This run uses the ASAP7 PDK with modified .lib files. The gates' delay, capacitance and power values were changed, so the results differ from those of the original ASAP7. The other PDK files (.lef, .gds, wire RC) are unchanged.

File: src/rtl/pe_pkg.sv
// Shared types for the output-stationary MAC processing element.
package pe_pkg;

  typedef enum logic [1:0] {
    ACT_PASS  = 2'b00,
    ACT_RELU  = 2'b01,
    ACT_LEAKY = 2'b10,
    ACT_RSVD  = 2'b11
  } act_mode_t;

  typedef enum logic {
    ACC_IDLE = 1'b0,
    ACC_RUN  = 1'b1
  } acc_state_t;

  typedef enum logic {
    OUT_EMPTY = 1'b0,
    OUT_FULL  = 1'b1
  } out_state_t;

endpackage

File: src/rtl/pe_post_proc.sv
// Activation plus width conversion of a finished dot product.
// Define PE_SAT_EN to saturate to OUT_WIDTH; otherwise the low bits are kept (wrap).
module pe_post_proc
  import pe_pkg::*;
#(
  parameter int unsigned ACC_WIDTH   = 32,
  parameter int unsigned OUT_WIDTH   = 16,
  parameter int unsigned LEAKY_SHIFT = 3
) (
  input  logic [ACC_WIDTH-1:0] sum_in,
  input  logic [1:0]           act_mode,
  output logic [OUT_WIDTH-1:0] result_out
);

`ifdef PE_SAT_EN
  localparam logic signed [ACC_WIDTH-1:0] SAT_MAX =
    {{(ACC_WIDTH-OUT_WIDTH+1){1'b0}}, {(OUT_WIDTH-1){1'b1}}};
  localparam logic signed [ACC_WIDTH-1:0] SAT_MIN = ~SAT_MAX;
`endif

  logic signed [ACC_WIDTH-1:0] sum_s;
  logic signed [ACC_WIDTH-1:0] act_v;
  act_mode_t                   mode;

  always_comb begin
    sum_s = sum_in;
    mode  = act_mode_t'(act_mode);
    act_v = sum_s;
    case (mode)
      ACT_RELU:  if (sum_s[ACC_WIDTH-1]) act_v = '0;
      ACT_LEAKY: if (sum_s[ACC_WIDTH-1]) act_v = sum_s >>> LEAKY_SHIFT;
      default:   act_v = sum_s;
    endcase
`ifdef PE_SAT_EN
    if (act_v > SAT_MAX)      result_out = SAT_MAX[OUT_WIDTH-1:0];
    else if (act_v < SAT_MIN) result_out = SAT_MIN[OUT_WIDTH-1:0];
    else                      result_out = act_v[OUT_WIDTH-1:0];
`else
    result_out = act_v[OUT_WIDTH-1:0];
`endif
  end

endmodule

File: src/rtl/pe_mac_os.sv
// Output-stationary signed MAC PE: forwards operands east/south, accumulates a framed
// dot product and holds the activated result behind valid/ready. Build option: PE_SAT_EN.
module pe_mac_os
  import pe_pkg::*;
#(
  parameter int unsigned DATA_WIDTH  = 16,
  parameter int unsigned ACC_WIDTH   = 32,
  parameter int unsigned OUT_WIDTH   = 16,
  parameter int unsigned LEAKY_SHIFT = 3
) (
  input  logic                  clk,
  input  logic                  rst_n,
  input  logic [DATA_WIDTH-1:0] a_in,
  input  logic [DATA_WIDTH-1:0] b_in,
  input  logic                  valid_in,
  input  logic                  last_in,
  input  logic [1:0]            act_mode,
  input  logic                  acc_clr,
  output logic [DATA_WIDTH-1:0] a_out,
  output logic [DATA_WIDTH-1:0] b_out,
  output logic                  valid_out,
  output logic                  last_out,
  output logic [OUT_WIDTH-1:0]  result,
  output logic                  result_valid,
  input  logic                  result_ready,
  output logic                  ovf_err
);

  acc_state_t acc_state_q, acc_state_d;
  out_state_t out_state_q, out_state_d;

  logic signed [ACC_WIDTH-1:0]    acc_q, acc_d, prod, sum;
  logic signed [DATA_WIDTH-1:0]   a_s, b_s;
  logic signed [2*DATA_WIDTH-1:0] prod_full;
  logic [OUT_WIDTH-1:0]           result_q, result_d, post_val;
  logic                           ovf_q, ovf_d;
  logic [DATA_WIDTH-1:0]          a_q, b_q;
  logic                           valid_q, last_q;
  logic                           load;

  // acc_clr makes this beat the first one, so the running sum is ignored.
  always_comb begin
    a_s       = a_in;
    b_s       = b_in;
    prod_full = (2*DATA_WIDTH)'(a_s) * (2*DATA_WIDTH)'(b_s);
    prod      = ACC_WIDTH'(prod_full);
    sum       = ((acc_clr || acc_state_q == ACC_IDLE) ? '0 : acc_q) + prod;
    load      = valid_in & last_in;
  end

  pe_post_proc #(
    .ACC_WIDTH  (ACC_WIDTH),
    .OUT_WIDTH  (OUT_WIDTH),
    .LEAKY_SHIFT(LEAKY_SHIFT)
  ) u_post (
    .sum_in    (sum),
    .act_mode  (act_mode),
    .result_out(post_val)
  );

  always_ff @(posedge clk or negedge rst_n) begin
    if (!rst_n) begin
      acc_state_q <= ACC_IDLE;
      out_state_q <= OUT_EMPTY;
      acc_q       <= '0;
      result_q    <= '0;
      ovf_q       <= 1'b0;
      a_q         <= '0;
      b_q         <= '0;
      valid_q     <= 1'b0;
      last_q      <= 1'b0;
    end else begin
      acc_state_q <= acc_state_d;
      out_state_q <= out_state_d;
      acc_q       <= acc_d;
      result_q    <= result_d;
      ovf_q       <= ovf_d;
      a_q         <= a_in;
      b_q         <= b_in;
      valid_q     <= valid_in;
      last_q      <= last_in & valid_in;
    end
  end

  always_comb begin
    acc_d       = acc_q;
    acc_state_d = acc_state_q;
    if (valid_in) begin
      if (last_in) begin
        acc_d       = '0;
        acc_state_d = ACC_IDLE;
      end else begin
        acc_d       = sum;
        acc_state_d = ACC_RUN;
      end
    end else if (acc_clr) begin
      acc_d       = '0;
      acc_state_d = ACC_IDLE;
    end

    out_state_d = out_state_q;
    result_d    = result_q;
    ovf_d       = ovf_q;
    if (load) begin
      result_d    = post_val;
      out_state_d = OUT_FULL;
      if (out_state_q == OUT_FULL && !result_ready) ovf_d = 1'b1;
    end else if (out_state_q == OUT_FULL && result_ready) begin
      out_state_d = OUT_EMPTY;
    end
  end

  always_comb begin
    a_out        = a_q;
    b_out        = b_q;
    valid_out    = valid_q;
    last_out     = last_q;
    result       = result_q;
    result_valid = (out_state_q == OUT_FULL);
    ovf_err      = ovf_q;
  end

endmodule
File: config.mk
export PLATFORM = asap7
export DESIGN_NAME = pe_mac_os
export DESIGN_NICKNAME = d
export VERILOG_FILES = /design/src/rtl/pe_pkg.sv /design/src/rtl/pe_post_proc.sv /design/src/rtl/pe_mac_os.sv
export SDC_FILE = /design/constraint.sdc
export NUM_CORES = 1
export LEC_CHECK = 0
export ABC_AREA = 1
export BUFFER_PORTS_ARGS = -buffer_cell BUFx2_ASAP7_75t_R
export CORE_AREA = 0.8 0.8 21.5 29.9
export CORNER = WC
export CTS_BUF_LIST = BUFx16f_ASAP7_75t_R
export CTS_CLUSTER_SIZE = 40
export DETAILED_ROUTE_END_ITERATION = 16
export DIE_AREA = 0 0 22.3 30.7
export HOLD_SLACK_MARGIN = 12.0
export PLACE_DENSITY = 0.6
export SLEW_MARGIN = 15
export SYNTH_ARGS = -nofsm -noshare
export SYNTH_HDL_FRONTEND = slang
export SYNTH_SLANG_ARGS = --single-unit
export WC_NLDM_LIB_FILES = /design/modified/asap7sc7p5t_AO_RVT_SS_nldm_211120.lib /design/modified/asap7sc7p5t_INVBUF_RVT_SS_nldm_220122.lib /design/modified/asap7sc7p5t_OA_RVT_SS_nldm_211120.lib /design/modified/asap7sc7p5t_SIMPLE_RVT_SS_nldm_211120.lib /design/modified/asap7sc7p5t_SEQ_RVT_SS_nldm_220123.lib
File: constraint.sdc
# times in ps, capacitances in fF
create_clock -name clk -period 2450 [get_ports clk]
set_input_delay 490 -clock clk [delete_from_list [all_inputs] [get_ports clk]]
set_output_delay 490 -clock clk [all_outputs]
set_load 0.5 [all_outputs]
File: asap7_excerpts/config.mk
# Excerpt of asap7/config.mk
# A value set with ?= is a default, which the design's own settings replace.
export DONT_USE_CELLS          = *x1p*_ASAP7* *xp*_ASAP7*
export DONT_USE_CELLS          += SDF* ICG*
export IO_PLACER_H             ?= M4
export IO_PLACER_V             ?= M5
export MIN_ROUTING_LAYER       ?= M2
export MIN_CLK_ROUTING_LAYER   ?= M4
export MAX_ROUTING_LAYER       ?= M7
File: asap7_excerpts/tech.lef
# Excerpt of asap7/lef/asap7_tech_1x_201209.lef
LAYER M1
  TYPE ROUTING ;
  DIRECTION VERTICAL ;
  PITCH 0.036 ;
  WIDTH 0.018 ;
END M1
LAYER M2
  TYPE ROUTING ;
  DIRECTION HORIZONTAL ;
  WIDTH 0.018 ;
  PITCH 0.045 0.036 ;
END M2
LAYER M3
  TYPE ROUTING ;
  DIRECTION VERTICAL ;
  PITCH 0.036 ;
  WIDTH 0.018 ;
END M3
LAYER M4
  TYPE ROUTING ;
  DIRECTION HORIZONTAL ;
  PITCH 0.048 ;
  WIDTH 0.024 ;
END M4
LAYER M5
  TYPE ROUTING ;
  DIRECTION VERTICAL ;
  PITCH 0.048 ;
  WIDTH 0.024 ;
END M5
LAYER M6
  TYPE ROUTING ;
  DIRECTION HORIZONTAL ;
  PITCH 0.064 ;
  WIDTH 0.032 ;
END M6
LAYER M7
  TYPE ROUTING ;
  DIRECTION VERTICAL ;
  PITCH 0.064 ;
  WIDTH 0.032 ;
  TYPE ROUTING ;
  DIRECTION VERTICAL ;
END M7
# Excerpt of asap7/lef/asap7sc7p5t_28_R_1x_220121a.lef
SITE asap7sc7p5t
  CLASS CORE ;
  SIZE 0.054 BY 0.270 ;
END asap7sc7p5t
File: asap7_excerpts/setRC.tcl
# Excerpt of asap7/setRC.tcl
# Resistance in kohm and capacitance in fF, per um of wire. Final timing uses extracted values instead.
set_layer_rc -layer M2 -resistance 4.62311E-02 -capacitance 1.84542E-01
set_layer_rc -layer M3 -resistance 3.63251E-02 -capacitance 1.53955E-01
set_layer_rc -layer M4 -resistance 2.03083E-02 -capacitance 1.89434E-01
set_layer_rc -layer M5 -resistance 1.93005E-02 -capacitance 1.71593E-01
set_layer_rc -layer M6 -resistance 1.18619E-02 -capacitance 1.76146E-01
set_layer_rc -layer M7 -resistance 1.25311E-02 -capacitance 1.47030E-01
set_wire_rc -signal -resistance 3.23151E-02 -capacitance 1.73323E-01
set_wire_rc -clock -resistance 5.13971E-02 -capacitance 1.44549E-01
File: asap7_excerpts/modified/cells.lib
/* modified .lib: these are not the original PDK's values */
/* An excerpt, not the whole library; the values are the modified ones that the flow read. It holds,
   for a selection of cell families, the type with the most total area after synthesis of the first
   run. Some cells of the worst setup path after synthesis of the first run are included. Delay
   tables are given for some arcs of that path, cut to the rows and columns near its slews and
   loads. Of an arc's conditions, only those that set its delay on the path are kept. The other
   tables are samples, cut to their first index points. Units and nominal conditions, the same in
   each file, are given once. Other cells, attributes and tables are omitted. */
/* /design/modified/asap7sc7p5t_AO_RVT_SS_nldm_211120.lib (modified) */
library (asap7sc7p5t_AO_RVT_SS_nldm_211120) {
  delay_model : table_lookup;
  capacitive_load_unit (1,ff);
  leakage_power_unit : "1pW";
  time_unit : "1ps";
  voltage_unit : "1V";
  nom_voltage : 0.63;
  lu_table_template (delay_template_7x7_x1) {
    variable_1 : input_net_transition;
    variable_2 : total_output_net_capacitance;
  }
  cell (AOI21x1_ASAP7_75t_R) {
    area : 0.11664;
    leakage_power () {
      value : 958.648;
    }
    pin (Y) {
      direction : output;
      function : "(!A1 * !B) + (!A2 * !B)";
      timing () {
        related_pin : "A1";
        timing_sense : negative_unate;
        timing_type : combinational;
        cell_fall (delay_template_7x7_x1) {
          index_1 ("40, 80");
          index_2 ("0.72, 1.44");
          values ( \
            "28.3615, 34.2257", \
            "37.3877, 45.5065" \
          );
        }
      }
    }
    pin (A1) {
      direction : input;
      capacitance : 0.885327;
      rise_capacitance : 0.877897;
      fall_capacitance : 0.885327;
    }
    pin (A2) {
      direction : input;
      capacitance : 0.761403;
      rise_capacitance : 0.761403;
      fall_capacitance : 0.759469;
    }
    pin (B) {
      direction : input;
      capacitance : 0.917061;
      rise_capacitance : 0.917061;
      fall_capacitance : 0.915246;
    }
  }
}
/* /design/modified/asap7sc7p5t_INVBUF_RVT_SS_nldm_220122.lib (modified) */
library (asap7sc7p5t_INVBUF_RVT_SS_nldm_211120) {
  lu_table_template (delay_template_7x7_x1) {
    variable_1 : input_net_transition;
    variable_2 : total_output_net_capacitance;
  }
  cell (BUFx2_ASAP7_75t_R) {
    area : 0.0729;
    leakage_power () {
      value : 1848.18;
    }
    pin (Y) {
      direction : output;
      function : "A";
    }
    pin (A) {
      direction : input;
      capacitance : 0.36468;
      rise_capacitance : 0.36468;
      fall_capacitance : 0.36459;
    }
  }
  cell (BUFx6f_ASAP7_75t_R) {
    area : 0.1458;
    pin (Y) {
      direction : output;
      function : "A";
      timing () {
        related_pin : "A";
        timing_sense : positive_unate;
        timing_type : combinational;
        cell_fall (delay_template_7x7_x1) {
          index_1 ("5, 10");
          index_2 ("2.88, 5.76, 11.52");
          values ( \
            "42.4168, 48.538, 58.7334", \
            "45.8384, 51.844, 61.9505" \
          );
        }
      }
    }
    pin (A) {
      direction : input;
      capacitance : 0.805853;
      rise_capacitance : 0.805853;
      fall_capacitance : 0.804974;
    }
  }
  cell (INVx1_ASAP7_75t_R) {
    area : 0.04374;
    leakage_power () {
      value : 601.084;
    }
    pin (Y) {
      direction : output;
      function : "!A";
      timing () {
        related_pin : "A";
        timing_sense : negative_unate;
        timing_type : combinational;
        cell_fall (delay_template_7x7_x1) {
          index_1 ("80, 160");
          index_2 ("0.72, 1.44, 2.88, 5.76");
          values ( \
            "36.8214, 49.0274, 66.9223, 93.2429", \
            "49.8274, 66.6821, 91.3404, 128.702" \
          );
        }
      }
    }
    pin (A) {
      direction : input;
      capacitance : 0.572978;
      rise_capacitance : 0.572978;
      fall_capacitance : 0.572331;
    }
  }
}
/* /design/modified/asap7sc7p5t_OA_RVT_SS_nldm_211120.lib (modified) */
library (asap7sc7p5t_OA_RVT_SS_nldm_211120) {
  lu_table_template (delay_template_7x7_x1) {
    variable_1 : input_net_transition;
    variable_2 : total_output_net_capacitance;
  }
  cell (OAI21x1_ASAP7_75t_R) {
    area : 0.11664;
    leakage_power () {
      value : 1584.64;
    }
    pin (Y) {
      direction : output;
      function : "(!A1 * !A2) + (!B)";
      timing () {
        related_pin : "A1";
        timing_sense : negative_unate;
        timing_type : combinational;
        cell_rise (delay_template_7x7_x1) {
          index_1 ("20, 40, 80");
          index_2 ("5.76, 11.52");
          values ( \
            "66.8296, 113.909", \
            "74.8939, 122.06", \
            "92.1034, 138.825" \
          );
        }
      }
    }
    pin (A1) {
      direction : input;
      capacitance : 0.904851;
      rise_capacitance : 0.904851;
      fall_capacitance : 0.896262;
    }
    pin (A2) {
      direction : input;
      capacitance : 0.769443;
      rise_capacitance : 0.769443;
      fall_capacitance : 0.767799;
    }
    pin (B) {
      direction : input;
      capacitance : 1.02745;
      rise_capacitance : 1.02664;
      fall_capacitance : 1.02745;
    }
  }
}
/* /design/modified/asap7sc7p5t_SIMPLE_RVT_SS_nldm_211120.lib (modified) */
library (asap7sc7p5t_SIMPLE_RVT_SS_nldm_211120) {
  lu_table_template (delay_template_7x7_x1) {
    variable_1 : input_net_transition;
    variable_2 : total_output_net_capacitance;
  }
  power_lut_template (power_template_7x7_x1) {
    variable_1 : input_transition_time;
    variable_2 : total_output_net_capacitance;
  }
  cell (AND2x2_ASAP7_75t_R) {
    area : 0.08748;
    leakage_power () {
      value : 2258.46;
    }
    pin (Y) {
      direction : output;
      function : "(A * B)";
      timing () {
        related_pin : "B";
        timing_sense : positive_unate;
        timing_type : combinational;
        cell_fall (delay_template_7x7_x1) {
          index_1 ("20, 40, 80");
          index_2 ("1.44, 2.88");
          values ( \
            "32.3603, 36.873", \
            "39.2734, 43.7035", \
            "49.9692, 54.8061" \
          );
        }
      }
      internal_power () {
        related_pin : "B";
        rise_power (power_template_7x7_x1) {
          index_1 ("5, 10, 20");
          index_2 ("1.44, 2.88, 5.76");
          values ( \
            "0.143013, 0.149245, 0.154779", \
            "0.141264, 0.147083, 0.152769", \
            "0.137607, 0.142996, 0.148364" \
          );
        }
      }
    }
    pin (A) {
      direction : input;
      capacitance : 0.434071;
      rise_capacitance : 0.434071;
      fall_capacitance : 0.424039;
    }
    pin (B) {
      direction : input;
      capacitance : 0.475676;
      rise_capacitance : 0.475191;
      fall_capacitance : 0.475676;
    }
  }
  cell (FAx1_ASAP7_75t_R) {
    area : 0.20412;
    leakage_power () {
      value : 1552;
    }
    pin (CON) {
      direction : output;
      function : "(!A * !B) + (!A * !CI) + (!B * !CI)";
      internal_power () {
        related_pin : "CI";
        when : "(!A * B)";
        rise_power (power_template_7x7_x1) {
          index_1 ("5, 10, 20");
          index_2 ("0.72, 1.44");
          values ( \
            "0.31822, 0.319353", \
            "0.31628, 0.318238", \
            "0.311353, 0.313791" \
          );
        }
      }
    }
    pin (SN) {
      direction : output;
      function : "(A * B * !CI) + (A * !B * CI) + (!A * B * CI) + (!A * !B * !CI)";
      timing () {
        related_pin : "CI";
        timing_sense : positive_unate;
        timing_type : combinational;
        when : "(A * !B)";
        cell_rise (delay_template_7x7_x1) {
          index_1 ("80, 160");
          index_2 ("0.72, 1.44, 2.88");
          values ( \
            "76.8327, 100.09, 143.631", \
            "93.8835, 121.021, 169.486" \
          );
        }
      }
    }
    pin (A) {
      direction : input;
      capacitance : 1.42921;
      rise_capacitance : 1.42921;
      fall_capacitance : 1.4264;
    }
    pin (B) {
      direction : input;
      capacitance : 1.5638;
      rise_capacitance : 1.56294;
      fall_capacitance : 1.5638;
    }
    pin (CI) {
      direction : input;
      capacitance : 1.18668;
      rise_capacitance : 1.18277;
      fall_capacitance : 1.18668;
    }
  }
  cell (NAND2x1_ASAP7_75t_R) {
    area : 0.08748;
    leakage_power () {
      value : 1040.3;
    }
    pin (Y) {
      direction : output;
      function : "(!A) + (!B)";
      timing () {
        related_pin : "A";
        timing_sense : negative_unate;
        timing_type : combinational;
        cell_rise (delay_template_7x7_x1) {
          index_1 ("5, 10, 20");
          index_2 ("0.72, 1.44");
          values ( \
            "22.9462, 30.2222", \
            "25.4667, 32.8051", \
            "30.8897, 38.1836" \
          );
        }
      }
    }
    pin (A) {
      direction : input;
      capacitance : 0.795413;
      rise_capacitance : 0.795413;
      fall_capacitance : 0.767481;
    }
    pin (B) {
      direction : input;
      capacitance : 0.795022;
      rise_capacitance : 0.794943;
      fall_capacitance : 0.795022;
    }
  }
  cell (NOR2x1_ASAP7_75t_R) {
    area : 0.08748;
    leakage_power () {
      value : 1257.85;
    }
    pin (Y) {
      direction : output;
      function : "(!A * !B)";
      timing () {
        related_pin : "A";
        timing_sense : negative_unate;
        timing_type : combinational;
        cell_rise (delay_template_7x7_x1) {
          index_1 ("5, 10, 20");
          index_2 ("0.72, 1.44");
          values ( \
            "17.5703, 23.4294", \
            "19.6268, 25.5294", \
            "23.1868, 29.1335" \
          );
        }
      }
    }
    pin (A) {
      direction : input;
      capacitance : 0.817978;
      rise_capacitance : 0.79439;
      fall_capacitance : 0.817978;
    }
    pin (B) {
      direction : input;
      capacitance : 0.831419;
      rise_capacitance : 0.831419;
      fall_capacitance : 0.82992;
    }
  }
  cell (OR3x1_ASAP7_75t_R) {
    area : 0.08748;
    leakage_power () {
      value : 1141.65;
    }
    pin (Y) {
      direction : output;
      function : "(A) + (B) + (C)";
      timing () {
        related_pin : "A";
        timing_sense : positive_unate;
        timing_type : combinational;
        cell_rise (delay_template_7x7_x1) {
          index_1 ("5, 10, 20");
          index_2 ("0.72, 1.44");
          values ( \
            "19.8283, 24.8515", \
            "21.6259, 26.6738", \
            "25.2107, 30.2318" \
          );
        }
      }
    }
    pin (A) {
      direction : input;
      capacitance : 0.52172;
      rise_capacitance : 0.52172;
      fall_capacitance : 0.521017;
    }
    pin (B) {
      direction : input;
      capacitance : 0.485358;
      rise_capacitance : 0.479094;
      fall_capacitance : 0.485358;
    }
    pin (C) {
      direction : input;
      capacitance : 0.485853;
      rise_capacitance : 0.477365;
      fall_capacitance : 0.485853;
    }
  }
  cell (TIEHIx1_ASAP7_75t_R) {
    area : 0.04374;
    leakage_power () {
      value : 0.925386;
    }
    pin (H) {
      direction : output;
      function : "1";
    }
  }
  cell (XOR2x2_ASAP7_75t_R) {
    area : 0.16038;
    leakage_power () {
      value : 1909.09;
    }
    pin (Y) {
      direction : output;
      function : "(A * !B) + (!A * B)";
      timing () {
        related_pin : "B";
        timing_sense : positive_unate;
        timing_type : combinational;
        when : "!A";
        cell_fall (delay_template_7x7_x1) {
          index_1 ("40, 80");
          index_2 ("1.44, 2.88");
          values ( \
            "50.7709, 56.5762", \
            "59.78, 65.6911" \
          );
        }
      }
    }
    pin (A) {
      direction : input;
      capacitance : 0.618496;
      rise_capacitance : 0.57196;
      fall_capacitance : 0.618496;
    }
    pin (B) {
      direction : input;
      capacitance : 0.657844;
      rise_capacitance : 0.657844;
      fall_capacitance : 0.652001;
    }
  }
}
/* /design/modified/asap7sc7p5t_SEQ_RVT_SS_nldm_220123.lib (modified) */
library (asap7sc7p5t_SEQ_RVT_SS_nldm_220123) {
  lu_table_template (delay_template_7x7) {
    variable_1 : input_net_transition;
    variable_2 : total_output_net_capacitance;
  }
  power_lut_template (passive_power_template_7x1) {
    variable_1 : input_transition_time;
  }
  cell (DFFASRHQNx1_ASAP7_75t_R) {
    area : 0.37908;
    leakage_power () {
      value : 4004.39;
    }
    pin (QN) {
      direction : output;
      function : "IQN";
      timing () {
        related_pin : "CLK";
        timing_sense : non_unate;
        timing_type : rising_edge;
        cell_rise (delay_template_7x7) {
          index_1 ("5, 10");
          index_2 ("0.72, 1.44, 2.88");
          values ( \
            "95.7721, 106.098, 123.221", \
            "98.1114, 108.456, 125.574" \
          );
        }
      }
    }
    pin (CLK) {
      direction : input;
      capacitance : 0.407943;
      rise_capacitance : 0.407943;
      fall_capacitance : 0.407392;
      internal_power () {
        when : "(!D * !RESETN * !SETN * !QN)";
        rise_power (passive_power_template_7x1) {
          index_1 ("5, 10");
          values ( \
            "0.241986, 0.240193" \
          );
        }
      }
    }
    pin (D) {
      direction : input;
      capacitance : 0.496142;
      rise_capacitance : 0.496142;
      fall_capacitance : 0.490391;
    }
    pin (RESETN) {
      direction : input;
      capacitance : 0.661783;
      rise_capacitance : 0.661783;
      fall_capacitance : 0.659002;
    }
    pin (SETN) {
      direction : input;
      capacitance : 0.964825;
      rise_capacitance : 0.964825;
      fall_capacitance : 0.964346;
    }
    ff (IQN,IQNN) {
      clear : "!SETN";
      clocked_on : "CLK";
      next_state : "!D";
      preset : "!RESETN";
    }
  }
}
(results with the modified .lib)
* Word level (Yosys, flattened, before mapping)
Cells that the tools add are included.
Cells by class: add/sub/neg operators 1, multipliers 1, equal/unequal tests 2, mux-type cells 12, bitwise logic cells 2, reductions and logical operators 7
Operators by type and width (count):
- $mux 32 | 4
- $add 32x32->32 | 1
- $mul 16x16->32 | 1
- $mux 16 | 2
- $pmux 16 s2 | 1
- $mux 1 | 5
- $reduce_bool 2->1 | 2
- $eq 2x1->1 const B | 1
- $eq 2x2->1 const B | 1
- $logic_and 1x1->1 | 2
- $reduce_and 2->1 | 1
- $and 1x1->1 | 1
- $logic_not 1->1 | 1
- $logic_or 1x1->1 | 1
- $not 1->1 | 1
Storage, ports and cells: register bits after elaboration 85, input port bits 40, output and inout bits 52, word-level logic and storage cells 34

* Logic depth before layout (Yosys ltp)
Gate-level depths: netlist of the first run.
word-level depth 6, mapped depth 27, gate-level depth less buffers 24

* Hierarchy
A second synthesis of the first run with hierarchy kept.
Unflattened totals: cell total of the unflattened synthesis 1924, area total of the unflattened synthesis 217.534 um2
By module, submodules not included:
- pe_mac_os | times used 1, cells each 1868, area each 209.179 um2, sequential area each 32.222 um2
- pe_post_proc | times used 1, cells each 56, area each 8.354 um2, sequential area each 0.000 um2

* Worst setup path after synthesis of the first run
No wires, ideal clock.
kind input -> register, start point in a_in[15], end point reg result_q[5] (netlist: result[5]), library setup time 51.5 ps, arrival time 1933.4 ps, data required time 2398.4 ps, slack 465.0 ps, stages on the path 23, path buffers 3, cells stage by stage BUFx6f BUFx3 AND2x2 XOR2x2 AO22x1 FAx1 INVx1 FAx1 INVx1 FAx1 INVx1 FAx1 INVx1 FAx1 XOR2x2 AO21x1 AO221x1 AOI21x1 AOI21x1 OAI21x1 BUFx12f AOI21x1 AOI21x1
Between the ends: cells in the longest elaborated chain, start to end 4, elaborated cells on any way between the ends 5, those cells by class 1 x add/sub; 1 x mul; 3 x mux
Ends and longest elaborated chain:
- start: declaration | RTL line pe_mac_os.sv:13 | input logic [DATA_WIDTH-1:0] a_in,
- $mul 16x16->32 * | RTL line pe_mac_os.sv:45 | prod_full = (2*DATA_WIDTH)'(a_s) * (2*DATA_WIDTH)'(b_s);
- $add 32x32->32 * | RTL line pe_mac_os.sv:47 | sum = ((acc_clr || acc_state_q == ACC_IDLE) ? '0 : acc_q) + prod;
- $mux 16, on equally long branches | RTL line pe_post_proc.sv:31, pe_post_proc.sv:30
- $pmux 16 s2 * | RTL line pe_post_proc.sv:29 | case (mode)
- end signal: assignment | RTL line pe_mac_os.sv:76 | result_q <= result_d;
- end: declaration | RTL line pe_mac_os.sv:35 | logic [OUT_WIDTH-1:0] result_q, result_d, post_val;
Every way passes the cells marked *; elsewhere a longest branch is shown, timed or not. A chain may end at the register's enable or synchronous reset.

* Worst setup path after layout of the first run
start point in a_in[15], end point reg result_q[0] (netlist: result[0])
The elaborated chain is that of the path after synthesis.

* Use of the excerpt's cells after synthesis of the first run
Instances and area:
- FAx1 | count 269, total area 54.908 um2
- DFFASRHQNx1 | count 85, total area 32.222 um2
- AND2x2 | count 313, total area 27.381 um2
- INVx1 | count 566, total area 24.757 um2
- XOR2x2 | count 143, total area 22.934 um2
- NOR2x1 | count 79, total area 6.911 um2
- BUFx2 | count 94, total area 6.853 um2
- AOI21x1 | count 51, total area 5.949 um2
- NAND2x1 | count 47, total area 4.112 um2
- OAI21x1 | count 24, total area 2.799 um2
- BUFx6f | count 11, total area 1.604 um2
- OR3x1 | count 9, total area 0.787 um2
- TIEHIx1 | count 1, total area 0.044 um2
- types not in the excerpt (21) | count 190, total area 21.228 um2
- all cells | count 1882, total area 212.489 um2

* Worst setup path after synthesis of the first run, arc by arc
No wires, ideal clock.
Start of the path: kind input -> register, input arrival 490.0 ps
Arc by arc:
- BUFx6f | timing arc A to Y, transitions fall to fall, slew at the input 0.0 ps, load capacitance 4.67 fF, cell delay 42.9 ps, output arrival 532.9 ps
- BUFx3 | timing arc A to Y, transitions fall to fall, slew at the input 27.5 ps, load capacitance 5.09 fF, cell delay 73.2 ps, output arrival 606.1 ps
- AND2x2 | timing arc B to Y, transitions fall to fall, slew at the input 44.3 ps, load capacitance 1.60 fF, cell delay 40.9 ps, output arrival 647.0 ps
- XOR2x2 | timing arc B to Y, transitions fall to rise, slew at the input 15.9 ps, load capacitance 0.89 fF, cell delay 51.6 ps, output arrival 698.5 ps
- AO22x1 | timing arc B1 to Y, transitions rise to rise, slew at the input 17.0 ps, load capacitance 4.73 fF, cell delay 81.5 ps, output arrival 780.1 ps
- FAx1 | timing arc CI to SN, transitions rise to rise, slew at the input 100.7 ps, load capacitance 2.20 fF, cell delay 129.1 ps, output arrival 909.2 ps
- INVx1 | timing arc A to Y, transitions rise to fall, slew at the input 132.1 ps, load capacitance 2.32 fF, cell delay 74.2 ps, output arrival 983.4 ps
- FAx1 | timing arc CI to CON, transitions fall to rise, slew at the input 81.4 ps, load capacitance 1.56 fF, cell delay 66.4 ps, output arrival 1049.8 ps
- FAx1 | timing arc CON to SN, transitions rise to fall, slew at the input 94.0 ps, load capacitance 0.57 fF, cell delay 34.2 ps, output arrival 1084.0 ps
- INVx1 | timing arc A to Y, transitions fall to rise, slew at the input 51.6 ps, load capacitance 1.43 fF, cell delay 44.7 ps, output arrival 1128.7 ps
- FAx1 | timing arc A to SN, transitions rise to fall, slew at the input 52.7 ps, load capacitance 0.57 fF, cell delay 70.1 ps, output arrival 1198.8 ps
- INVx1 | timing arc A to Y, transitions fall to rise, slew at the input 43.1 ps, load capacitance 1.56 fF, cell delay 43.2 ps, output arrival 1242.0 ps
- FAx1 | timing arc B to SN, transitions rise to fall, slew at the input 51.3 ps, load capacitance 0.57 fF, cell delay 70.0 ps, output arrival 1312.0 ps
- INVx1 | timing arc A to Y, transitions fall to rise, slew at the input 41.7 ps, load capacitance 1.56 fF, cell delay 42.7 ps, output arrival 1354.7 ps
- FAx1 | timing arc B to SN, transitions rise to fall, slew at the input 50.7 ps, load capacitance 1.48 fF, cell delay 100.1 ps, output arrival 1454.8 ps
- XOR2x2 | timing arc B to Y, transitions fall to fall, slew at the input 66.0 ps, load capacitance 2.61 fF, cell delay 61.4 ps, output arrival 1516.2 ps
- AO21x1 | timing arc A1 to Y, transitions fall to fall, slew at the input 26.5 ps, load capacitance 0.84 fF, cell delay 49.5 ps, output arrival 1565.7 ps
- AO221x1 | timing arc B2 to Y, transitions fall to fall, slew at the input 22.8 ps, load capacitance 0.92 fF, cell delay 64.6 ps, output arrival 1630.3 ps
- AOI21x1 | timing arc B to Y, transitions fall to rise, slew at the input 29.2 ps, load capacitance 2.40 fF, cell delay 44.9 ps, output arrival 1675.2 ps
- AOI21x1 | timing arc A1 to Y, transitions rise to fall, slew at the input 63.5 ps, load capacitance 0.90 fF, cell delay 35.4 ps, output arrival 1710.6 ps
- OAI21x1 | timing arc A1 to Y, transitions fall to rise, slew at the input 38.4 ps, load capacitance 6.20 fF, cell delay 77.9 ps, output arrival 1788.5 ps
- BUFx12f | timing arc A to Y, transitions rise to rise, slew at the input 128.1 ps, load capacitance 7.61 fF, cell delay 92.7 ps, output arrival 1881.2 ps
- AOI21x1 | timing arc A2 to Y, transitions rise to fall, slew at the input 37.6 ps, load capacitance 0.76 fF, cell delay 24.8 ps, output arrival 1906.0 ps
- AOI21x1 | timing arc A2 to Y, transitions fall to rise, slew at the input 36.2 ps, load capacitance 0.50 fF, cell delay 27.5 ps, output arrival 1933.4 ps
End of the path: arrival time 1933.4 ps, data required time 2398.5 ps, slack 465.0 ps

(results with the modified .lib)
==> results.yml, run 1 <==
cells_and_area:
  final_core_util_pct: 37.7
  design_area_um2: 225
  nets: 2273
  n_antenna_cell: 0
  area_growth_pct: 5.96
  layout-drive-gt1-share_pct: 31.3
min_path:
  min_to: "acc_q[31]$_DFFE_PN0P_"
  hold_depth: 1
  hold_start: "acc_q[31]$_DFFE_PN0P_"
  hp-class: "reg -> reg"
setup_path:
  path_class: "in -> reg"
  slowest_stage: "FAx1"
  cp.arrival_ps: 2053
  cp_common_cell: "FAx1"
  critical_path.cell_chain: "BUFx2 > AND2x2 > XOR2x2 > AO22x1 > FAx1 > INVx1 > FAx1 > INVx1 > FAx1 > INVx1 > FAx1 > INVx1 > FAx1 > XOR2x2 > AO21x1 > AO221x1 > AOI21x1 > OAI21x1 > XOR2x2 > NOR2x2 > NAND2x1 > AOI21x1"
  worstSetupEndpointType: "register"
  start_kind: "primary input"
  ff2ff_path_depth: 25
  cpLargestDelayFamily: "adder cells"
  cp.depth: 22
  slowest_delay_ps: 157
  crit_buf_inv: 5
  cp_max_fo: 18
  r2r-start: "acc_state_q$_DFFE_PN0P_"
  r2r-end: "result[0]$_DFFE_PN0P_"
  regToRegSetupSlack_ps: 833
  worstPathRequired_ps: 2530
yosys:
  syn-cell-area_um2: 212
  synth_top_area_share_pct: 25.8
  yosysMostFrequentCell: "INVx1"
  ys_seq_area_share_pct: 15.2
  syn_inst: 1882
  synth_warnings: 1
  syn_area_per_cell_um2: 0.113
  synthArstFlopShare_pct: 100
  yosys.cell_types.count: 34
  synth_ff_type: "DFFASRHQNx1"
  synth_common_cells: "INVx1, AND2x2, FAx1, XOR2x2, BUFx2"
  synth_area_leaders: "FAx1, DFFASRHQNx1, AND2x2, INVx1, XOR2x2"
  synth_top_area_cell: "FAx1"
  ys_ff_latch: 85
flow_run:
  cap_viol_max_count: 0
timing:
  grt_setup_unrepaired: "false"
  max_slew_margin_pct: 22.4
  timing_worst_slew_pin_value_ps: 248
  period_needed_ps: 1973
  tns_ps: 0
  setup_violations: 0
  fmax_mhz: 507
  slew_violations: 0
  final.period_utilization_pct: 80.5
  finalHoldViolCount: 0
  clock_skew_ps: 9.54
clock_tree:
  clock-root-buffer: "BUFx16f"
  numClockSinks: 85
  cts_inserted_buffers: 9
  ctsResizeCount: 0
  hold_buffers: 0
  cts_buffer_depth: 2
  post-cts-setup-buffer-count: 0
  clk_latency_ps: 131
  cts_tree: "built"
  h-tree-depth: 3
  clk_pin_slew_ps: 34
global_route:
  grt_first_pass_wirelength_um: 6730
  overflow: 0
  grt_usage_pct: 7.61
  grt_pass1_vias: 13548
  grt_max_degree: 54
placement:
  gp_congestion: 0.578
  place_area_um2: 221
  portBuffers: 91
  dpl.hpwl_um: 3490
detailed_routing:
  wirelength_um: 4030
  drc: 0
  wl_per_cell_um: 1.85
  num_vias: 13245
  ant_nets: 0
  drtPass1Iterations: 4
  drtIter0Drc: 259
  routed_via_density: 6.07
die:
  die_w_um: 22.3
  die_area_um2: 685
  core_um2: 598
  rows: 107
  die_h_um: 30.7
  ios: 92
  initial_utilization_pct: 35.6
run_status:
  status: "completed"
## cell families after synthesis
logic type / after synthesis / share of synthesized area (%)
buffers and inverters: 683 / 16.3
AND/OR/NAND/NOR: 495 / 20.5
AO/OA/AOI/OAI: 172 / 8.91
XOR/XNOR: 167 / 12.6
adder cells (fa/ha/maj): 279 / 26.5
other: 1 / 0.0206
flip-flops: 85 / 15.2
## final cells by class
| cell class | count | area [µm²] |
|---|---|---|
| inverters | 570 | 25.1 |
| tie cells | 85 | 3.72 |
| repair buffers | 100 | 8.02 |
| multi-input cells | 1113 | 146 |
| flip-flops and latches | 85 | 32.2 |
| clock buffers | 9 | 2.89 |
| clock inverters | 7 | 1.39 |
| well taps | 214 | 6.24 |
| fillers | 3003 | 372 |
## per-stage QoR
stage | hold WS, ps | worst slack (ps) | instances
after global routing | 115 | 380 | 2183
after floorplan | 103 | 465 | 1966
after CTS | 109 | 471 | 2183
final | 109 | 477 | 2183
after global placement | 108 | 350 | 2167
after detailed placement | 109 | 333 | 2167
## flip-flops by register name, indices dropped and copies added (netlist names)
signal / cells
valid_out: 1
acc_state_q: 1
ovf_err: 1
b_out: 16
a_out: 16
acc_q: 32
last_out: 1
result: 16
result_valid: 1
## placed cells by master (no fill, tap or decap), drive strengths merged
master,n
AND2,317
CKINVDC,3
NOR2,80
XOR2,147
OAI21,24
AO22,4
INV,574
AO32,28
AO21,50
FA,269
AND3,40
DFFASRHQN,85
OR4,1
OR3,9
XNOR2,20
AND4,1
AO221,5
NAND2,47
TIEHI,85
OA21,4
MAJ,10
AOI21,51
BUF,109
OAI22,6
## worst max-delay path by stage
stage | from | end
floorplan | a_in[15] | result[5]$_DFFE_PN0P_
global placement | a_in[15] | result[4]$_DFFE_PN0P_
detailed placement | a_in[15] | result[4]$_DFFE_PN0P_
CTS | a_in[15] | result[0]$_DFFE_PN0P_
global route | a_in[15] | result[0]$_DFFE_PN0P_
finish | a_in[15] | result[0]$_DFFE_PN0P_
## metal layers
layer | up-vias | wire length (µm) | global-route usage [%]
M6 | 0 | 0 | 0
M2 | 7834 | 1520 | 16.7
M5 | 0 | 99 | 1.97
M4 | 72 | 181 | 1.01
M7 | - | 0 | 0
M1 | 4812 | - | -
M3 | 527 | 2230 | 17.0
Power of run 1 is left out: the tool's default activity adds up to more than one toggle a clock period on the data nets, which glitch-free logic cannot reach.
==> inputs of run 2 (changes only) <==
- PLACE_DENSITY: 0.6 -> 0.61
- clock period: 2450 -> 1641 ps (I/O delays scaled with it)
(results with the modified .lib)
==> run 2 against run 1 <==
Compared with the run above: highest routed layer unchanged; cell count up 6.3%; non-clock buffer count up 136; critical path type unchanged; register-to-register slack worse by 670 ps; clock skew down 2.0 ps; critical path depth up 5; global-route usage up 0.19 points; sequential share of layout area down 1.3 points; critical endpoint is now result[14]$_DFFE_PN0P_; count of clock-buffer cells in the layout unchanged; setup slack worse by 470 ps; first-iteration DRC count up 27%; utilization up 3.7 points; worst hold slack better by 0.18 ps.
==> results.yml, run 2 (synthesis results as in run 1) <==
clock_tree:
  h-tree-depth: 3
  clock-root-buffer: "BUFx16f"
  cts_tree: "built"
  numClockSinks: 85
  clk_pin_slew_ps: 31
  hold_buffers: 0
  cts_buffer_depth: 2
  clk_latency_ps: 128
  cts_inserted_buffers: 9
timing:
  fmax_mhz: 612
  clock_skew_ps: 7.56
  slew_violations: 0
  grt_setup_unrepaired: "true"
  whs_ps: 109
  finalHoldViolCount: 0
  period_needed_ps: 1635
  worst_slack_ps: 6.43
  setup_violations: 0
  max_slew_margin_pct: 26.8
  final.period_utilization_pct: 99.6
  timing_worst_slew_pin_value_ps: 234
die:
  initial_utilization_pct: 35.6
  die_area_um2: 685
  die_h_um: 30.7
  ios: 92
  rows: 107
  core_um2: 598
  die_w_um: 22.3
cells_and_area:
  area_growth_pct: 16.5
  multi_input_area_um2: 146
  layout-drive-gt1-share_pct: 36.3
  final_core_util_pct: 41.4
  n_antenna_cell: 0
  design_area_um2: 247
  final_cell_mix: "INVx1, AND2x2, FAx1"
  seq_area_um2: 32.2
  largest_register_ffs: 32
  top_register: "acc_q"
  nets: 2410
  fillers: 2926
  layout_commonest_cell: "INVx1"
detailed_routing:
  drc: 0
  num_vias: 13743
  drtIter0Drc: 329
  routed_via_density: 5.92
  wl_per_cell_um: 1.77
  wirelength_um: 4120
  drtPass1Iterations: 4
  ant_nets: 0
placement:
  place_area_um2: 238
  portBuffers: 91
  dpl.hpwl_um: 3670
  gp_congestion: 0.585
  dp_slack_ps: -236
global_route:
  overflow: 0
  grt_first_pass_wirelength_um: 6940
  grt_max_degree: 54
  grt_usage_pct: 7.80
  grt_pass1_vias: 14367
run_status:
  status: "completed"
setup_path:
  path_class: "in -> reg"
  worstPathRequired_ps: 1721
  cp.arrival_ps: 1715
  cpLargestDelayFamily: "buffers and inverters"
  start_kind: "primary input"
  slowest_delay_ps: 101
  slowest_stage: "FAx1"
  crit_buf_inv: 9
  worstSetupEndpointType: "register"
  cp_max_fo: 10
  cp_common_cell: "FAx1"
min_path:
  hp-class: "reg -> reg"
flow_run:
  cap_viol_max_count: 0
[run 2: cell types whose count changed in the layout (fill, tap and decap cells not counted), sizes merged]
cell	previous run	this run
NOR2	80	81
BUF	109	245
CKINVDC	3	1
INV	574	576
[run 2: worst reg2reg max path, stage delays in order, from the launching register on]
cell and delay, ps:
DFFASRHQNx1 138, NOR2x1 35, BUFx6f 80, BUFx6f 105
AND3x1 51, FAx1 30, INVx1 42, FAx1 77
INVx1 42, FAx1 71, INVx1 39, FAx1 100
XOR2x2 77, INVx2 26, OR4x1 61, AND2x2 34
OAI21x1 21, AOI21x1 43, OAI21x1 55, AND3x1 51
OAI21x1 26, AND3x1 32, OAI21x1 46, BUFx6f 88
AOI21x1 33, AOI21x1 35
[run 2: metrics by stage]
step,setup TNS (ps),instances
after floorplan,-1614,1966
after global placement,-4773,2285
after detailed placement,-5478,2285
after CTS,0,2318
after global routing,-813,2320
final,0,2320
[run 2: final timing paths]
check | from | endpoint | slack, ps | cells after the start
max | b_in[4] | result[14]$_DFFE_PN0P_ | 6 | 27
min | acc_q[29]$_DFFE_PN0P_ | acc_q[29]$_DFFE_PN0P_ | 109 | 1
max reg2reg | acc_state_q$_DFFE_PN0P_ | result[14]$_DFFE_PN0P_ | 160 | 25
min reg2reg | acc_q[29]$_DFFE_PN0P_ | acc_q[29]$_DFFE_PN0P_ | 109 | 1
max in group asynchronous | rst_n | acc_q[5]$_DFFE_PN0P_ | 1199 | 2
min in group asynchronous | rst_n | b_out[0]$_DFF_PN0_ | 210 | 1
[run 2: timing repair]
| item | 4_1_cts | 5_1_grt |
|---|---|---|
| gates cloned | 3 | 0 |
| gates resized for setup | 78 | 21 |
| endpoints found under the setup margin | 19 | 21 |
| setup buffers | 16 | 2 |
| pin swaps | 71 | 63 |
[run 2: metal layers]
metal | global-route usage, % | wire length, µm
M2 | 16.2 | 1470
M7 | 0 | 0
M5 | 1.85 | 98
M3 | 18.1 | 2350
M6 | 0 | 0
M4 | 1.28 | 200
[run 2: cell type report]
| type | count | area share [%] |
|---|---|---|
| inverter | 570 | 10.2 |
| clock buffer | 9 | 1.17 |
| tie | 85 | 1.50 |
| multi-input combinational | 1114 | 59.1 |
| tap | 214 | 2.52 |
| clock inverter | 7 | 0.312 |
| sequential | 85 | 13.0 |
| timing repair buffer | 236 | 12.1 |
Power of run 2 is left out for the same reason.
==> inputs of run 3 (changes only) <==
- CELL_PAD_IN_SITES_DETAIL_PLACEMENT: not set -> 1
- CELL_PAD_IN_SITES_GLOBAL_PLACEMENT: not set -> 1
- GPL_TIMING_DRIVEN: not set -> 0
- PLACE_DENSITY: 0.61 -> 0.73
(results with the modified .lib)
==> run 3 against run 2 <==
Compared with the run above: the flow now finishes with violations (setup timing); via count grew 5.0%; clock skew grew 4.2 ps; register-to-register slack lost 38 ps; die area is the same; critical path type unchanged; critical endpoint is now result[2]$_DFFE_PN0P_; largest cell class unchanged.
==> results.yml, run 3 (synthesis results as in run 1) <==
run_status:
  status: "finished, violations left"
  violations: "setup timing"
clock_tree:
  clk_pin_slew_ps: 32
  clock-root-buffer: "BUFx16f"
  cts_tree: "built"
  h-tree-depth: 3
  clk_latency_ps: 133
  cts_inserted_buffers: 9
  numClockSinks: 85
  cts_buffer_depth: 2
setup_path:
  worstSetupEndpointType: "register"
  path_class: "in -> reg"
  cp_max_fo: 5
  worstPathRequired_ps: 1724
  start_kind: "primary input"
  ff2ff_path_depth: 25
  cp.arrival_ps: 1768
detailed_routing:
  drtIter0Drc: 261
  num_vias: 14427
  routed_via_density: 6.19
  wirelength_um: 5130
  wl_per_cell_um: 2.20
  drc: 0
  ant_nets: 0
  drtPass1Iterations: 4
cells_and_area:
  area_growth_pct: 19.6
  design_area_um2: 254
  final_cell_mix: "INVx1, AND2x2, FAx1"
  layout_commonest_cell: "INVx1"
  nets: 2422
  largest_register_ffs: 32
  layout-drive-gt1-share_pct: 37.5
  n_antenna_cell: 0
  top_register: "acc_q"
  fillers: 3851
global_route:
  grt-busiest-layer: "M3"
  grt_max_degree: 34
  grtUsagem4_pct: 1.42
  grt_usage_pct: 9.42
  grt_pass1_vias: 15052
  grt_first_pass_wirelength_um: 8060
  grtUsagem3_pct: 23.1
  use_m2_pct: 18.6
  overflow: 0
timing:
  finalHoldViolCount: 0
  final.period_utilization_pct: 103
  max_slew_margin_pct: 34.2
  timing_worst_slew_pin_value_ps: 211
  fmax_mhz: 594
  setup_violations: 17
  slew_violations: 0
  grt_setup_unrepaired: "true"
  period_needed_ps: 1684
  clock_skew_ps: 11.7
  worst_slack_ps: -43.5
die:
  ios: 92
  die_area_um2: 685
  die_w_um: 22.3
  die_h_um: 30.7
  core_um2: 598
  initial_utilization_pct: 35.6
  rows: 107
min_path:
  hp-class: "reg -> reg"
  hold_depth: 1
placement:
  gp_congestion: 0.582
  dpl.hpwl_um: 4330
  portBuffers: 90
  place_area_um2: 231
flow_run:
  cap_viol_max_count: 0
## run 3: path summary, 6_finish.rpt
check,startpoint,to,slack (ps)
min in group asynchronous,rst_n,acc_q[7]$_DFFE_PN0P_,208
worst max-delay path,a_in[15],result[2]$_DFFE_PN0P_,-43
worst min-delay path,acc_q[31]$_DFFE_PN0P_,acc_q[31]$_DFFE_PN0P_,108
worst max register to register,acc_state_q$_DFFE_PN0P_,result[0]$_DFFE_PN0P_,122
worst min register to register,acc_q[31]$_DFFE_PN0P_,acc_q[31]$_DFFE_PN0P_,108
max in group asynchronous,rst_n,acc_q[29]$_DFFE_PN0P_,1264
## run 3: cell type report
class	count	area (µm²)	area share [%]
Clock inverter	7	0.875	0.344
Tie cell	85	3.72	1.46
Multi-Input combinational cell	1114	148	58.3
Tap cell	214	6.24	2.46
Timing Repair Buffer	172	23.2	9.14
Buffer	76	11.6	4.56
Clock buffer	9	2.89	1.14
Sequential cell	85	32.2	12.7
Inverter	570	25.2	9.93
## run 3: critical path, stage by stage
cell	delay, ps
BUFx12f	40
BUFx12f	55
AND2x4	31
XOR2x2	43
XOR2x2	73
FAx1	111
BUFx6f	87
FAx1	91
INVx1	40
FAx1	107
FAx1	112
INVx1	52
FAx1	105
XOR2x2	66
AND2x2	33
AO221x1	67
AOI21x1	54
OAI21x1	36
XOR2x2	55
NOR2x2	44
BUFx12f	73
AOI21x1	25
AOI21x1	32
## run 3: routing by layer
metal	wire (µm)	vias to the layer above	share of wire, %
M1	-	5114	-
M5	111	0	2.2
M2	1750	8673	34
M6	0	0	0
M3	3030	561	59
M7	0	-	0
M4	233	79	4.5
## run 3: stage by stage
stage          cells  hold slack [ps]  util, %  worst slack, ps  setup TNS, ps
6_report        2332              108     42.5            -43.5           -642
5_1_grt         2332              111     42.5             -118          -1987
4_1_cts         2316              109     41.5            -48.3           -670
3_5_place_dp    2272              109     38.7             -407         -10911
3_3_place_gp    2270              108     38.5             -380          -9834
2_1_floorplan   1966              103        -             -118          -1614
## run 3: what timing repair did
action / 4_1_cts / 5_1_grt
setup buffers: 38 / 17
cloned: 23 / 3
endpoints found under the setup margin: 34 / 29
hold buffers: 0 / 0
pin swaps: 119 / 124
gates resized for setup: 210 / 55
Power of run 3 is left out for the same reason.
